File: config.mk
export PLATFORM = ihp-sg13g2
export DESIGN_NAME = fetch_ctrl_flat
export DESIGN_NICKNAME = d
export VERILOG_FILES = /design/src/rtl/fetch_ctrl_pkg.sv /design/src/rtl/fetch_ctrl_if.sv /design/src/rtl/fetch_ctrl_redirect_sel.sv /design/src/rtl/fetch_ctrl.sv /design/src/flat_wrapper.sv
export SDC_FILE = /design/constraint.sdc
export NUM_CORES = 1
export LEC_CHECK = 0
export ABC_CLOCK_PERIOD_IN_PS = 1370
export CAP_MARGIN = 20
export CORE_ASPECT_RATIO = 1.1
export CORE_MARGIN = 18
export CORE_UTILIZATION = 64
export DETAILED_ROUTE_END_ITERATION = 10
export DONT_BUFFER_PORTS = 1
export PLACE_DENSITY_LB_ADDON = 0.1
export SLEW_MARGIN = 15
export SYNTH_ARGS = -nofsm -noshare
export SYNTH_HDL_FRONTEND = slang
export SYNTH_SLANG_ARGS = --single-unit
File: constraint.sdc
create_clock -name clk -period 1.37 [get_ports clk]
set_input_delay 0.137 -clock clk [delete_from_list [all_inputs] [get_ports clk]]
set_output_delay 0.137 -clock clk [all_outputs]
set_load 0.02 [all_outputs]
File: src/rtl/fetch_ctrl_pkg.sv
// Shared definitions for the IF-stage fetch controller: default vectors,
// FSM encoding and the sequential-PC helper.
package fetch_ctrl_pkg;

  localparam logic [31:0] RESET_PC_DEF = 32'hBFC0_0000;
  localparam logic [31:0] EXC_VEC_DEF  = 32'hBFC0_0380;

  typedef enum logic [1:0] {
    S_IDLE = 2'd0,
    S_REQ  = 2'd1,
    S_WAIT = 2'd2,
    S_DROP = 2'd3
  } fetch_state_t;

  // Sequential successor; wraps modulo 2^32.
  function automatic logic [31:0] seq_pc(input logic [31:0] pc);
    return pc + 32'd4;
  endfunction

endpackage

File: src/rtl/fetch_ctrl_if.sv
// Instruction-side SRAM-like bus between the fetch controller (master)
// and instruction memory (slave).
interface fetch_ctrl_if;
  logic        inst_req;
  logic [31:0] inst_addr;
  logic        inst_addr_ok;
  logic        inst_data_ok;
  logic [31:0] inst_rdata;

  modport master (
    output inst_req, inst_addr,
    input  inst_addr_ok, inst_data_ok, inst_rdata
  );

  modport slave (
    input  inst_req, inst_addr,
    output inst_addr_ok, inst_data_ok, inst_rdata
  );
endinterface

File: src/rtl/fetch_ctrl_redirect_sel.sv
// Priority mux for PC redirects: exception > eret > branch.
// hard flags the redirects that squash the fetch in flight.
module redirect_sel
  import fetch_ctrl_pkg::*;
#(
  parameter logic [31:0] EXC_VEC = EXC_VEC_DEF
) (
  input  logic        exc_req,
  input  logic        eret_req,
  input  logic        br_taken,
  input  logic [31:0] epc,
  input  logic [31:0] br_target,
  output logic        redir,
  output logic        hard,
  output logic [31:0] redir_tgt
);

  always_comb begin
    redir     = exc_req | eret_req | br_taken;
    hard      = exc_req | eret_req;
    redir_tgt = br_target;
    if (exc_req)
      redir_tgt = EXC_VEC;
    else if (eret_req)
      redir_tgt = epc;
  end

endmodule

File: src/rtl/fetch_ctrl.sv
// IF-stage fetch controller: drives the PC register, issues one fetch at a
// time on the instruction bus and hands {pc, inst} to ID.
module fetch_ctrl
  import fetch_ctrl_pkg::*;
#(
  parameter logic [31:0] RESET_PC = RESET_PC_DEF,
  parameter logic [31:0] EXC_VEC  = EXC_VEC_DEF
) (
  input  logic        clk,
  input  logic        reset,
  input  logic [31:0] pc_cur,
  output logic [31:0] pc_next,
  output logic        pc_we,
  input  logic        stall,
  input  logic        br_taken,
  input  logic [31:0] br_target,
  input  logic        exc_req,
  input  logic        eret_req,
  input  logic [31:0] epc,
  fetch_ctrl_if.master ibus,
  output logic        if_valid,
  output logic [31:0] if_pc,
  output logic [31:0] if_inst
);

  fetch_state_t state, state_nx;
  logic         pend_vld;
  logic [31:0]  pend_tgt;
  logic [31:0]  addr_q;
  logic         redir, hard;
  logic [31:0]  redir_tgt;
  logic         issue, resp, load;

  redirect_sel #(.EXC_VEC(EXC_VEC)) u_redirect_sel (
    .exc_req   (exc_req),
    .eret_req  (eret_req),
    .br_taken  (br_taken),
    .epc       (epc),
    .br_target (br_target),
    .redir     (redir),
    .hard      (hard),
    .redir_tgt (redir_tgt)
  );

  // A held, stalled slot blocks new requests so returning data is never lost.
  assign ibus.inst_req  = (state == S_REQ) && !(if_valid && stall) && !reset;
  assign ibus.inst_addr = pc_cur;

  assign issue = ibus.inst_req && ibus.inst_addr_ok;
  assign resp  = ibus.inst_data_ok && ((state == S_WAIT) || ((state == S_REQ) && issue));
  assign load  = resp && !stall && !hard;

  // A squash that coincides with the returning data discards it right away
  // and goes back to REQ, since DROP would wait for a response already seen.
  always_comb begin
    state_nx = state;
    unique case (state)
      S_IDLE: state_nx = S_REQ;
      S_REQ:
        if (issue) begin
          if (ibus.inst_data_ok) state_nx = S_REQ;
          else if (hard)         state_nx = S_DROP;
          else                   state_nx = S_WAIT;
        end
      S_WAIT:
        if (ibus.inst_data_ok) state_nx = S_REQ;
        else if (hard)         state_nx = S_DROP;
      S_DROP:
        if (ibus.inst_data_ok) state_nx = S_REQ;
      default: state_nx = S_IDLE;
    endcase
  end

  always_comb begin
    pc_we   = 1'b0;
    pc_next = seq_pc(pc_cur);
    if (reset) begin
      pc_next = RESET_PC;
    end else if (hard) begin
      pc_we   = 1'b1;
      pc_next = redir_tgt;
    end else if (state == S_IDLE) begin
      pc_we   = 1'b1;
      pc_next = RESET_PC;
    end else if (issue) begin
      pc_we   = 1'b1;
      if (redir)
        pc_next = redir_tgt;
      else if (pend_vld)
        pc_next = pend_tgt;
    end
  end

  always_ff @(posedge clk) begin
    if (reset) state <= S_IDLE;
    else       state <= state_nx;
  end

  // Branch target waits here until the delay-slot fetch is accepted.
  always_ff @(posedge clk) begin
    if (reset) begin
      pend_vld <= 1'b0;
      pend_tgt <= '0;
    end else if (hard || issue) begin
      pend_vld <= 1'b0;
    end else if (br_taken) begin
      pend_vld <= 1'b1;
      pend_tgt <= br_target;
    end
  end

  always_ff @(posedge clk) begin
    if (reset)      addr_q <= '0;
    else if (issue) addr_q <= pc_cur;
  end

  always_ff @(posedge clk) begin
    if (reset) begin
      if_valid <= 1'b0;
      if_pc    <= '0;
      if_inst  <= '0;
    end else if (hard) begin
      if_valid <= 1'b0;
    end else if (load) begin
      if_valid <= 1'b1;
      if_pc    <= (state == S_REQ) ? pc_cur : addr_q;
      if_inst  <= ibus.inst_rdata;
    end else if (!stall) begin
      if_valid <= 1'b0;
    end
  end

endmodule

File: src/flat_wrapper.sv
// flat-port wrapper written by rule: the top's interface ports become plain ports
module fetch_ctrl_flat import fetch_ctrl_pkg::*;
#(
  parameter logic [31:0] RESET_PC = RESET_PC_DEF,
  parameter logic [31:0] EXC_VEC  = EXC_VEC_DEF
)
  (clk, reset, pc_cur, pc_next, pc_we, stall, br_taken, br_target, exc_req, eret_req, epc, if_valid, if_pc, if_inst, ibus_inst_req, ibus_inst_addr, ibus_inst_addr_ok, ibus_inst_data_ok, ibus_inst_rdata);
  fetch_ctrl_if ibus_i ();
  input  logic clk;
  input  logic reset;
  input  logic [31:0] pc_cur;
  output logic [31:0] pc_next;
  output logic pc_we;
  input  logic stall;
  input  logic br_taken;
  input  logic [31:0] br_target;
  input  logic exc_req;
  input  logic eret_req;
  input  logic [31:0] epc;
  output logic if_valid;
  output logic [31:0] if_pc;
  output logic [31:0] if_inst;
  output wire logic [$bits(ibus_i.inst_req)-1:0] ibus_inst_req;
  output wire logic [$bits(ibus_i.inst_addr)-1:0] ibus_inst_addr;
  input wire logic [$bits(ibus_i.inst_addr_ok)-1:0] ibus_inst_addr_ok;
  input wire logic [$bits(ibus_i.inst_data_ok)-1:0] ibus_inst_data_ok;
  input wire logic [$bits(ibus_i.inst_rdata)-1:0] ibus_inst_rdata;
  assign ibus_inst_req = ibus_i.inst_req;
  assign ibus_inst_addr = ibus_i.inst_addr;
  assign ibus_i.inst_addr_ok = ibus_inst_addr_ok;
  assign ibus_i.inst_data_ok = ibus_inst_data_ok;
  assign ibus_i.inst_rdata = ibus_inst_rdata;
  fetch_ctrl #(.RESET_PC(RESET_PC), .EXC_VEC(EXC_VEC)) u_core (.clk(clk), .reset(reset), .pc_cur(pc_cur), .pc_next(pc_next), .pc_we(pc_we), .stall(stall), .br_taken(br_taken), .br_target(br_target), .exc_req(exc_req), .eret_req(eret_req), .epc(epc), .ibus(ibus_i), .if_valid(if_valid), .if_pc(if_pc), .if_inst(if_inst));
endmodule
; ---- After elaboration in Yosys (flattened, before gate mapping)
; Index checks and enable logic that the tools add are counted.
[totals]
register_bits = 132
in_bits = 136
elab_cells = 61
[op_classes]
n_addsub = 1
eq_ne = 7
n_mux = 22
bitwise = 4
n_reduce_logical = 20
[op_table]
columns = operator, n
row1 = two-way mux 32 bit, 9
row2 = adder 32 x 3 -> 32 bit (second input constant), 1
row3 = two-way mux 2 bit, 5
row4 = logical AND 1 bit, 8
row5 = case mux 2 bit (4 select lines), 1
row6 = two-way mux 1 bit, 7
row7 = == test 2 bit (second input constant), 2
row8 = logical NOT 1 bit, 4
row9 = inequality test 2 x 1 -> 1 bit (second input constant), 2
row10 = AND reduction 2 bit, 2
row11 = OR reduction 2 bit, 2
row12 = inequality test 3 x 2 -> 1 bit (second input constant), 1
row13 = AND reduction 3 bit, 1
row14 = == test 2 x 1 -> 1 bit (second input constant), 1
row15 = logical NOT 2 bit, 1
row16 = logical OR 1 bit, 2
row17 = inequality test 2 bit (second input constant), 1
row18 = inverter 1 bit, 2
row19 = OR 1 bit, 2

; ---- Depth between registers and ports, before layout
; Gate-level depths: netlist (run 1).
[logic_depth]
depth_word = 11
depth_mapped = 9

; ---- Cells and area by module
; Synthesis (run 1) repeated with hierarchy kept, for this count alone.
[hier_totals]
cells_unflattened = 1074
hier_area_um2 = 15227.7
[modules_own_cells]
columns = mod, instances, cells_per_inst, area_per_inst_um2
row1 = fetch_ctrl, 1, 978, 14188.1
row2 = redirect_sel, 1, 96, 1039.7

; ---- Least setup slack after synthesis (run 1)
; Ideal clock, no wire load.
[synth_path]
path_kind = input-to-output
start = in pc_cur[7]
end = out pc_next[31]
arrival_time_ns = 1.168
required_time_ns = 1.233
slack_ns = 0.065
stages = 8
path_buffers = 3
path_cell_list = buf_4 nand4_1 buf_2 or4_1 buf_2 nor3_1 xnor2_1 o21ai_1
[synth_between]
elab_chain_cells = 7
[synth_lines]
columns = element, line
row1 = "start, declared", flat_wrapper.sv:11  ; input logic [31:0] pc_cur;
row2 = adder 32 x 3 -> 32 bit *, fetch_ctrl_pkg.sv:17  ; return pc + 32'd4;
row3 = two-way mux 32 bit, fetch_ctrl.sv:89  ; else if (pend_vld)
row4 = two-way mux 32 bit, fetch_ctrl.sv:87  ; if (redir)
row5 = two-way mux 32 bit *, fetch_ctrl.sv:85  ; end else if (issue) begin
row6 = two-way mux 32 bit *, fetch_ctrl.sv:82  ; end else if (state == S_IDLE) begin
row7 = two-way mux 32 bit *, fetch_ctrl.sv:79  ; end else if (hard) begin
row8 = two-way mux 32 bit *, fetch_ctrl.sv:77  ; if (reset) begin
row9 = "end, declared", flat_wrapper.sv:12  ; output logic [31:0] pc_next;
; Mark *: on every way between the ends. The rest lies on a longest branch, timed or not.

; ---- Worst setup path after layout (run 1)
[layout_path]
start = reg u_core.state[0]
end = out pc_next[5]
[layout_between]
elab_chain_cells = 8
[layout_lines]
columns = element, line
row1 = "start, declared", fetch_ctrl.sv:26  ; fetch_state_t state, state_nx;
row2 = "start signal, assigned", fetch_ctrl.sv:96  ; else state <= state_nx;
row3 = == test 2 x 1 -> 1 bit, fetch_ctrl.sv:46  ; assign ibus.inst_req = (state == S_REQ) && !(if_valid && stall) && !reset;
row4 = logical AND 1 bit (2 in series), fetch_ctrl.sv:46
row5 = logical AND 1 bit, fetch_ctrl.sv:49  ; assign issue = ibus.inst_req && ibus.inst_addr_ok;
row6 = two-way mux 32 bit, fetch_ctrl.sv:85
row7 = two-way mux 32 bit *, fetch_ctrl.sv:82
row8 = two-way mux 32 bit *, fetch_ctrl.sv:79
row9 = two-way mux 32 bit *, fetch_ctrl.sv:77
; Marks and branches as above.

==> results.cfg, run 1 <==
[outcome]
status = finished with violations
failed_checks = max-fanout violations, negative setup slack

[setup_path]
worstSetupEndpointType = output pin
startpoint = u_core.state[0]
endpoint = pc_next[5]
critPathLaunchType = register
required_ns = 1.23
crit_fanout = 4
crit_chain = buf_1 > nand2b_2 > or4_2 > buf_8 > a221oi_1 > a21oi_2 > nor2_2
crit_arrival_ns = 1.57
cpMaxStageDelayCell = or4_2
r2r_setup_slack_ns = -0.14
regToRegEndpoint = u_core.if_inst[9]
slowest_delay_ns = 0.29
r2r_cells = 9
path_class = reg -> out
r2r_start = u_core.state[0]

[cts]
clock-sinks = 132
cts_tree = built
clockBufferDepth = 3
clk_latency_ns = 0.38
htreeDepth = 5
cts_root_buf = buf_8
path_clk_slew_ns = 0.03
cts-buffers-inserted = 49

[synth]
yosys_warnings = 1
synth_seq_cells = 132
seq_area_frac_synth_pct = 42.83
syn_area_per_cell_um2 = 14.41
synth_top_area_cell = dfrbpq_1
synthTopCellsByArea = dfrbpq_1, a21oi_1, o21ai_1, nand2_1, buf_1
syn_inst = 1048
syn-cell-area_mm2 = 0.01510
synth_top_area_share_pct = 42.83
ys_types = 33
synthFlopType = dfrbpq_1

[finish]
fillCellCount = 607
nets = 1511
layoutNonFillerInstCount = 1377
syn_to_final_growth_pct = 39.15
layout_commonest_cell = tiehi
final_cell_mix = tiehi, dfrbpq_1, o21ai_1
diodes = 0
drive_gt1_share_pct = 17.36

[sta]
hold_viol_final = 0
slew_headroom_pct = 75.00
setup_violations = 98
worst_slack_ns = -0.3401
skew_ns = 0.01109
drv_fanout = 3
slew_viol_final = 0
rsz0062_at_grt = yes
min_period_ns = 1.710
max_clock_freq_mhz = 584.8
finalSetupTns_ns = -12.51
fin_crit_sh_pct = 124.8
worst_slew_pin_slew_ns = 0.6270

[global_routing]
gr-usage-metal2_pct = 39.81
grt_max_degree = 141
grt_busiest_layer = Metal2
grt_overflow = 0
grt_pass1_vias = 8772
grtUsagemetal4_pct = 1.542
antenna_found_initial = 0
grt_pass1_wl_um = 64170
grt_usage_pct = 15.67
use_metal3_pct = 23.44

[die]
dieArea_mm2 = 0.03596
die_x_um = 182.4
initial_core_util_pct = 65.17
num_tap_cells = 0
io_pins = 267
die_h_um = 197.1
coreArea_mm2 = 0.02317
rows = 42

[pwr]
vdd_drop_max_mv = 30.00
leakagePower_nw = 355.6
p_total_mw = 11.54
cellPowerDensity_mw_per_mm2 = 549.2

[detailed_routing]
routed_wl_um = 51260
vias = 10080
dr.pass1.iters = 5
drt_iter0_markers = 1193
wire_per_inst_um = 37.23
antenna_left = 0
drc = 0
vias_per_cell = 7.323

[placed_design]
gp_congestion = 0.5715
place_inst = 1174
io_buffers = 0
dp_hpwl_um = 27480

[min_path]
hp-class = in -> reg

[flow_run]
maxCapViolations = 0
-- metrics by stage --
step	hold slack (ns)	setup slack, ns	util [%]	area [µm²]
global route	0.008820	-0.3980	90.69	21010
global placement	0.2016	0.02913	69.47	16090
finish	0.02591	-0.3401	90.69	21010
detailed placement	0.2043	-0.01680	69.50	16100
floorplan	0.1957	0.06480	-	16050
CTS	-0.1554	-0.1896	84.59	19600
-- Yosys cell counts (2+ instances only) --
master	n
buf_4	4
or4_1	4
buf_8	2
a22oi_1	16
buf_2	25
nand2_1	122
nand2b_1	49
nor4_1	5
or2_1	6
nand3b_1	16
nor3_1	79
xnor2_1	16
xor2_1	6
and2_1	7
nor2_1	24
and4_1	3
and3_1	3
buf_1	113
inv_1	19
o21ai_1	122
a21oi_1	122
nand3_1	53
nand4_1	10
a221oi_1	26
nor2b_1	10
mux2_1	33
a21o_1	16
dfrbpq_1	132
-- logic make-up (layout without fill, tap and decap cells) --
kind of cell / after synthesis / after routing / synth area share, %
and+or+nand+nor: 394 / 394 / 22.97
other: 1 / 132 / 0.04807
muxes: 33 / 33 / 3.966
xor gates and xnor gates: 22 / 22 / 2.115
DFF: 132 / 132 / 42.83
buffers and inverters: 163 / 361 / 8.317
AOI/OAI and AO/OA: 303 / 303 / 19.75
-- cell type report --
| class | count | area, µm² | share of cell area, % |
|---|---|---|---|
| clock buffers | 49 | 1504 | 7.160 |
| flip-flops and latches | 132 | 6472 | 30.81 |
| inverters | 19 | 103.4 | 0.4923 |
| clock inverters | 4 | 21.77 | 0.1036 |
| tie cells | 132 | 958.0 | 4.560 |
| multi-input cells | 752 | 7807 | 37.16 |
| repair buffers | 289 | 4142 | 19.72 |
-- power by group --
part	internal, mW	switching, mW
logic	0.526	0.559
clock network	3.47	1.59
registers	5.34	0.0489
total	9.34	2.20
-- worst min path at each step --
| stage | to | startpoint | slack, ns | depth (start not counted) |
|---|---|---|---|---|
| final | u_core.if_pc[15] | pc_cur[15] | 0.03 | 3 |
| after global routing | u_core.if_pc[5] | pc_cur[5] | 0.009 | 3 |
| after floorplan | u_core.state[1] | ibus_inst_data_ok | 0.20 | 1 |
| after CTS | u_core.pend_tgt[18] | reset | -0.16 | 1 |
| after global placement | u_core.state[1] | ibus_inst_data_ok | 0.20 | 1 |
| after detailed placement | u_core.state[1] | ibus_inst_data_ok | 0.20 | 1 |
-- registers in the layout (all words and copies together) (netlist names) --
register         cells
u_core.addr_q       32
u_core.if_inst      32
u_core.if_pc        32
u_core.pend_tgt     32
u_core.state         2
u_core.if_valid      1
u_core.pend_vld      1
-- what timing repair did --
action / in CTS / in global routing
endpoints found under the hold margin: 132 / 96
pin swaps: 30 / 100
hold buffers: 92 / 20
setup buffers: 24 / 24
setup endpoints to repair: 37 / 138
cloned: 0 / 0
gates resized for setup: 70 / 138
-- layer usage --
metal	vias up	share of wire, %	routed length (µm)
Metal1	4277	-	-
Metal2	4896	46	23730
Metal3	886	41	21030
Metal4	25	12	6314
Metal5	-	0.36	184
-- critical path: cells and delay by family, from the launching register on --
family                 cells  cell delay, ns
DFF                        1            0.20
buffers and inverters      2            0.19
AOI/OAI and AO/OA          2            0.31
and+or+nand+nor            3            0.52
Note: power is estimated with default switching activity, not from simulation.
==> run 2, diff against run 1 <==
--- a/config.mk
+++ b/config.mk
@@ -5,11 +5,12 @@
 export SDC_FILE = /design/constraint.sdc
 export NUM_CORES = 1
 export LEC_CHECK = 0
+export ABC_AREA = 1
 export ABC_CLOCK_PERIOD_IN_PS = 1370
 export CAP_MARGIN = 20
 export CORE_ASPECT_RATIO = 1.1
 export CORE_MARGIN = 18
-export CORE_UTILIZATION = 64
+export CORE_UTILIZATION = 63
 export DETAILED_ROUTE_END_ITERATION = 10
 export DONT_BUFFER_PORTS = 1
 export PLACE_DENSITY_LB_ADDON = 0.1
==> run 2 against run 1 <==
Compared with the run above:
- the flow still finishes with violations (max-fanout violations, negative setup slack)
- combinational power hardly changed
- core utilization increased by 1.7 points
- global-route usage up 1.3 points
- critical endpoint is now pc_next[29]
- maximum frequency fell by 37%
==> results.cfg, run 2 <==
[outcome]
status = finished with violations
failed_checks = max-fanout violations, negative setup slack

[synth]
syn-cell-area_mm2 = 0.01401
ys_types = 26
synth_top_area_cell = dfrbpq_1
synthMuxAreaShare_pct = 0
synth_comb_area_leader = compound AO/OA/AOI/OAI gates
synthFlopType = dfrbpq_1
syn_inst = 1027
synth_commonest_cells = o21ai_1, a21oi_1, dfrbpq_1
synth-xor-area-share_pct = 1.140
synth_seq_cells = 132
synth_simple_gate_area_share_pct = 14.54
seq_area_frac_synth_pct = 46.17
synthTopCellsByArea = dfrbpq_1, o21ai_1, a21oi_1, buf_1, inv_1
yosys.cell_count.top_type = o21ai_1
syn_area_per_cell_um2 = 13.64
synth_compound_area_share_pct = 26.90
yosys_warnings = 1
synth_top_area_share_pct = 46.17

[sta]
fin_crit_sh_pct = 198.5
worst_slack_ns = -1.349
max_clock_freq_mhz = 367.7
rsz0062_at_grt = yes
drv_fanout = 1
min_period_ns = 2.719
setup_violations = 94
slew_viol_final = 0
skew_ns = 0.01491
slew_headroom_pct = 88.21
hold_viol_final = 0
worst_slew_pin_slew_ns = 0.2957

[setup_path]
cpLargestDelayFamily = simple AND/OR/NAND/NOR gates
slowest_delay_ns = 0.19
path_class = in -> out
critPathLaunchType = input port
crit_chain = nand3_1 > nor3_2 > nand4_1 > nor3_2 > nand4_1 > nor3_2 > nand4_1 > nor3_2 > nand4_1 > buf_2 > nor3_2 > xnor2_1 > inv_1 > o21ai_1 > a21oi_1 > o21ai_1 > buf_2
path_buf_inv = 3
crit_fanout = 4
crit_arrival_ns = 2.58
path_common_cell = nor3_2
required_ns = 1.23
worstSetupEndpointType = output pin
cpMaxStageDelayCell = nand4_1

[die]
rows = 41
coreArea_mm2 = 0.02195
die_x_um = 178.2
io_pins = 267
num_tap_cells = 0
initial_core_util_pct = 63.82
die_h_um = 192.4
dieArea_mm2 = 0.03427

[cts]
cts_root_buf = buf_8
clk_latency_ns = 0.37
cts-buffers-inserted = 49
htreeDepth = 5
clock-sinks = 132
clockBufferDepth = 3
cts_tree = built
path_clk_slew_ns = 0.02

[global_routing]
grt_pass1_wl_um = 65040
grt_overflow = 0
grt_pass1_vias = 8822
grt_max_degree = 30
antenna_found_initial = 0
grt_usage_pct = 16.98

[finish]
diodes = 0
layoutNonFillerInstCount = 1422
nets = 1555
final_cell_mix = o21ai_1, a21oi_1, tiehi
layout_commonest_cell = o21ai_1
drive_gt1_share_pct = 15.33
fillCellCount = 543
fin_util_pct = 92.37
stdcell_area_mm2 = 0.02027
syn_to_final_growth_pct = 44.73

[detailed_routing]
drt_iter0_markers = 1079
drc = 0
wire_per_inst_um = 34.70
routed_wl_um = 49350
antenna_left = 0
vias = 9811
vias_per_cell = 6.899
dr.pass1.iters = 5

[placed_design]
dp_hpwl_um = 27960
gp_congestion = 0.5730
io_buffers = 0
placement.setup.worst_slack_ns = -1.037
place_inst = 1244
place_area_mm2 = 0.01587

[pwr]
vdd_drop_max_mv = 11.35
cellPowerDensity_mw_per_mm2 = 573.8
leakagePower_nw = 325.6

[flow_run]
maxCapViolations = 0

[min_path]
hp-class = in -> reg
==> run 2: cell types whose count changed after synthesis, moves of 10 or more <==
| cell | before | now |
|---|---|---|
| nand2_1 | 122 | 69 |
| o21ai_1 | 122 | 188 |
| mux2_1 | 33 | 0 |
| a221oi_1 | 26 | 15 |
| nand2b_1 | 49 | 6 |
| nand3b_1 | 16 | 4 |
| nor2_1 | 24 | 78 |
| buf_1 | 113 | 99 |
| a21oi_1 | 122 | 171 |
| a21o_1 | 16 | 6 |
| buf_2 | 25 | 0 |
| inv_1 | 19 | 131 |
| nor3_1 | 79 | 10 |
==> run 2: path summary, 6_finish.rpt <==
| kind | startpoint | endpoint | slack, ns | cells past startpoint |
|---|---|---|---|---|
| max | pc_cur[4] | pc_next[29] | -1.35 | 17 |
| min | pc_cur[22] | u_core.addr_q[22] | 0.02 | 3 |
| max reg2reg | u_core.state[0] | u_core.if_inst[13] | -0.14 | 14 |
| min reg2reg | u_core.pend_tgt[8] | u_core.pend_tgt[8] | 0.29 | 2 |
==> run 2: cell type report <==
cell class / count / area, µm² / area share (%)
Clock inverter: 4 / 21.77 / 0.1074
Inverter: 132 / 753.0 / 3.715
Multi-Input combinational cell: 656 / 6167 / 30.42
Clock buffer: 50 / 1511 / 7.456
Tie cell: 132 / 958.0 / 4.726
Sequential cell: 132 / 6470 / 31.92
Timing Repair Buffer: 316 / 4389 / 21.65
==> run 2: kinds of logic after synthesis <==
group | Yosys count
AO/OA/AOI/OAI | 400
XOR/XNOR | 11
buffers and inverters | 238
flip-flops | 132
other | 1
AND/OR/NAND/NOR | 245
==> run 2: layer usage <==
layer	track usage, %	wire (µm)
Metal5	0	84
Metal4	2.601	7003
Metal3	24.32	19860
Metal2	43.43	22400
==> run 2: power breakdown <==
| group | total (mW) | internal, mW | switching [mW] |
|---|---|---|---|
| Clock | 5.07 | 3.48 | 1.59 |
| Combinational | 1.12 | 0.463 | 0.653 |
| Sequential | 5.45 | 5.38 | 0.0637 |
==> run 2: repair_timing <==
action | CTS | global route
endpoints found under the setup margin | 36 | 145
pin swaps | 25 | 37
setup buffers | 66 | 17
hold endpoints to repair | 99 | 0
resized for setup | 43 | 115
hold buffers | 94 | 0
==> run 2: metrics by stage <==
stage / power (mW) / hold slack (ns) / TNS, ns
after global routing: 11.87 / 0.02137 / -31.81
after global placement: 6.189 / 0.2215 / -10.55
final: 11.63 / 0.01999 / -24.05
after detailed placement: 6.202 / 0.2222 / -11.70
after floorplan: 6.029 / 0.2586 / -11.14
after CTS: 11.34 / 0.0009314 / -19.72
==> run 2: worst reg2reg max path, stage delays in order, from the launching register on <==
cell	delay, ns
dfrbpq_2	0.20
inv_4	0.03
nor2_2	0.05
and3_2	0.16
nand2_2	0.06
buf_8	0.10
buf_8	0.08
buf_8	0.07
nand2b_1	0.06
nand2_2	0.10
buf_8	0.12
buf_16	0.08
buf_16	0.08
o21ai_1	0.15
a21oi_2	0.07
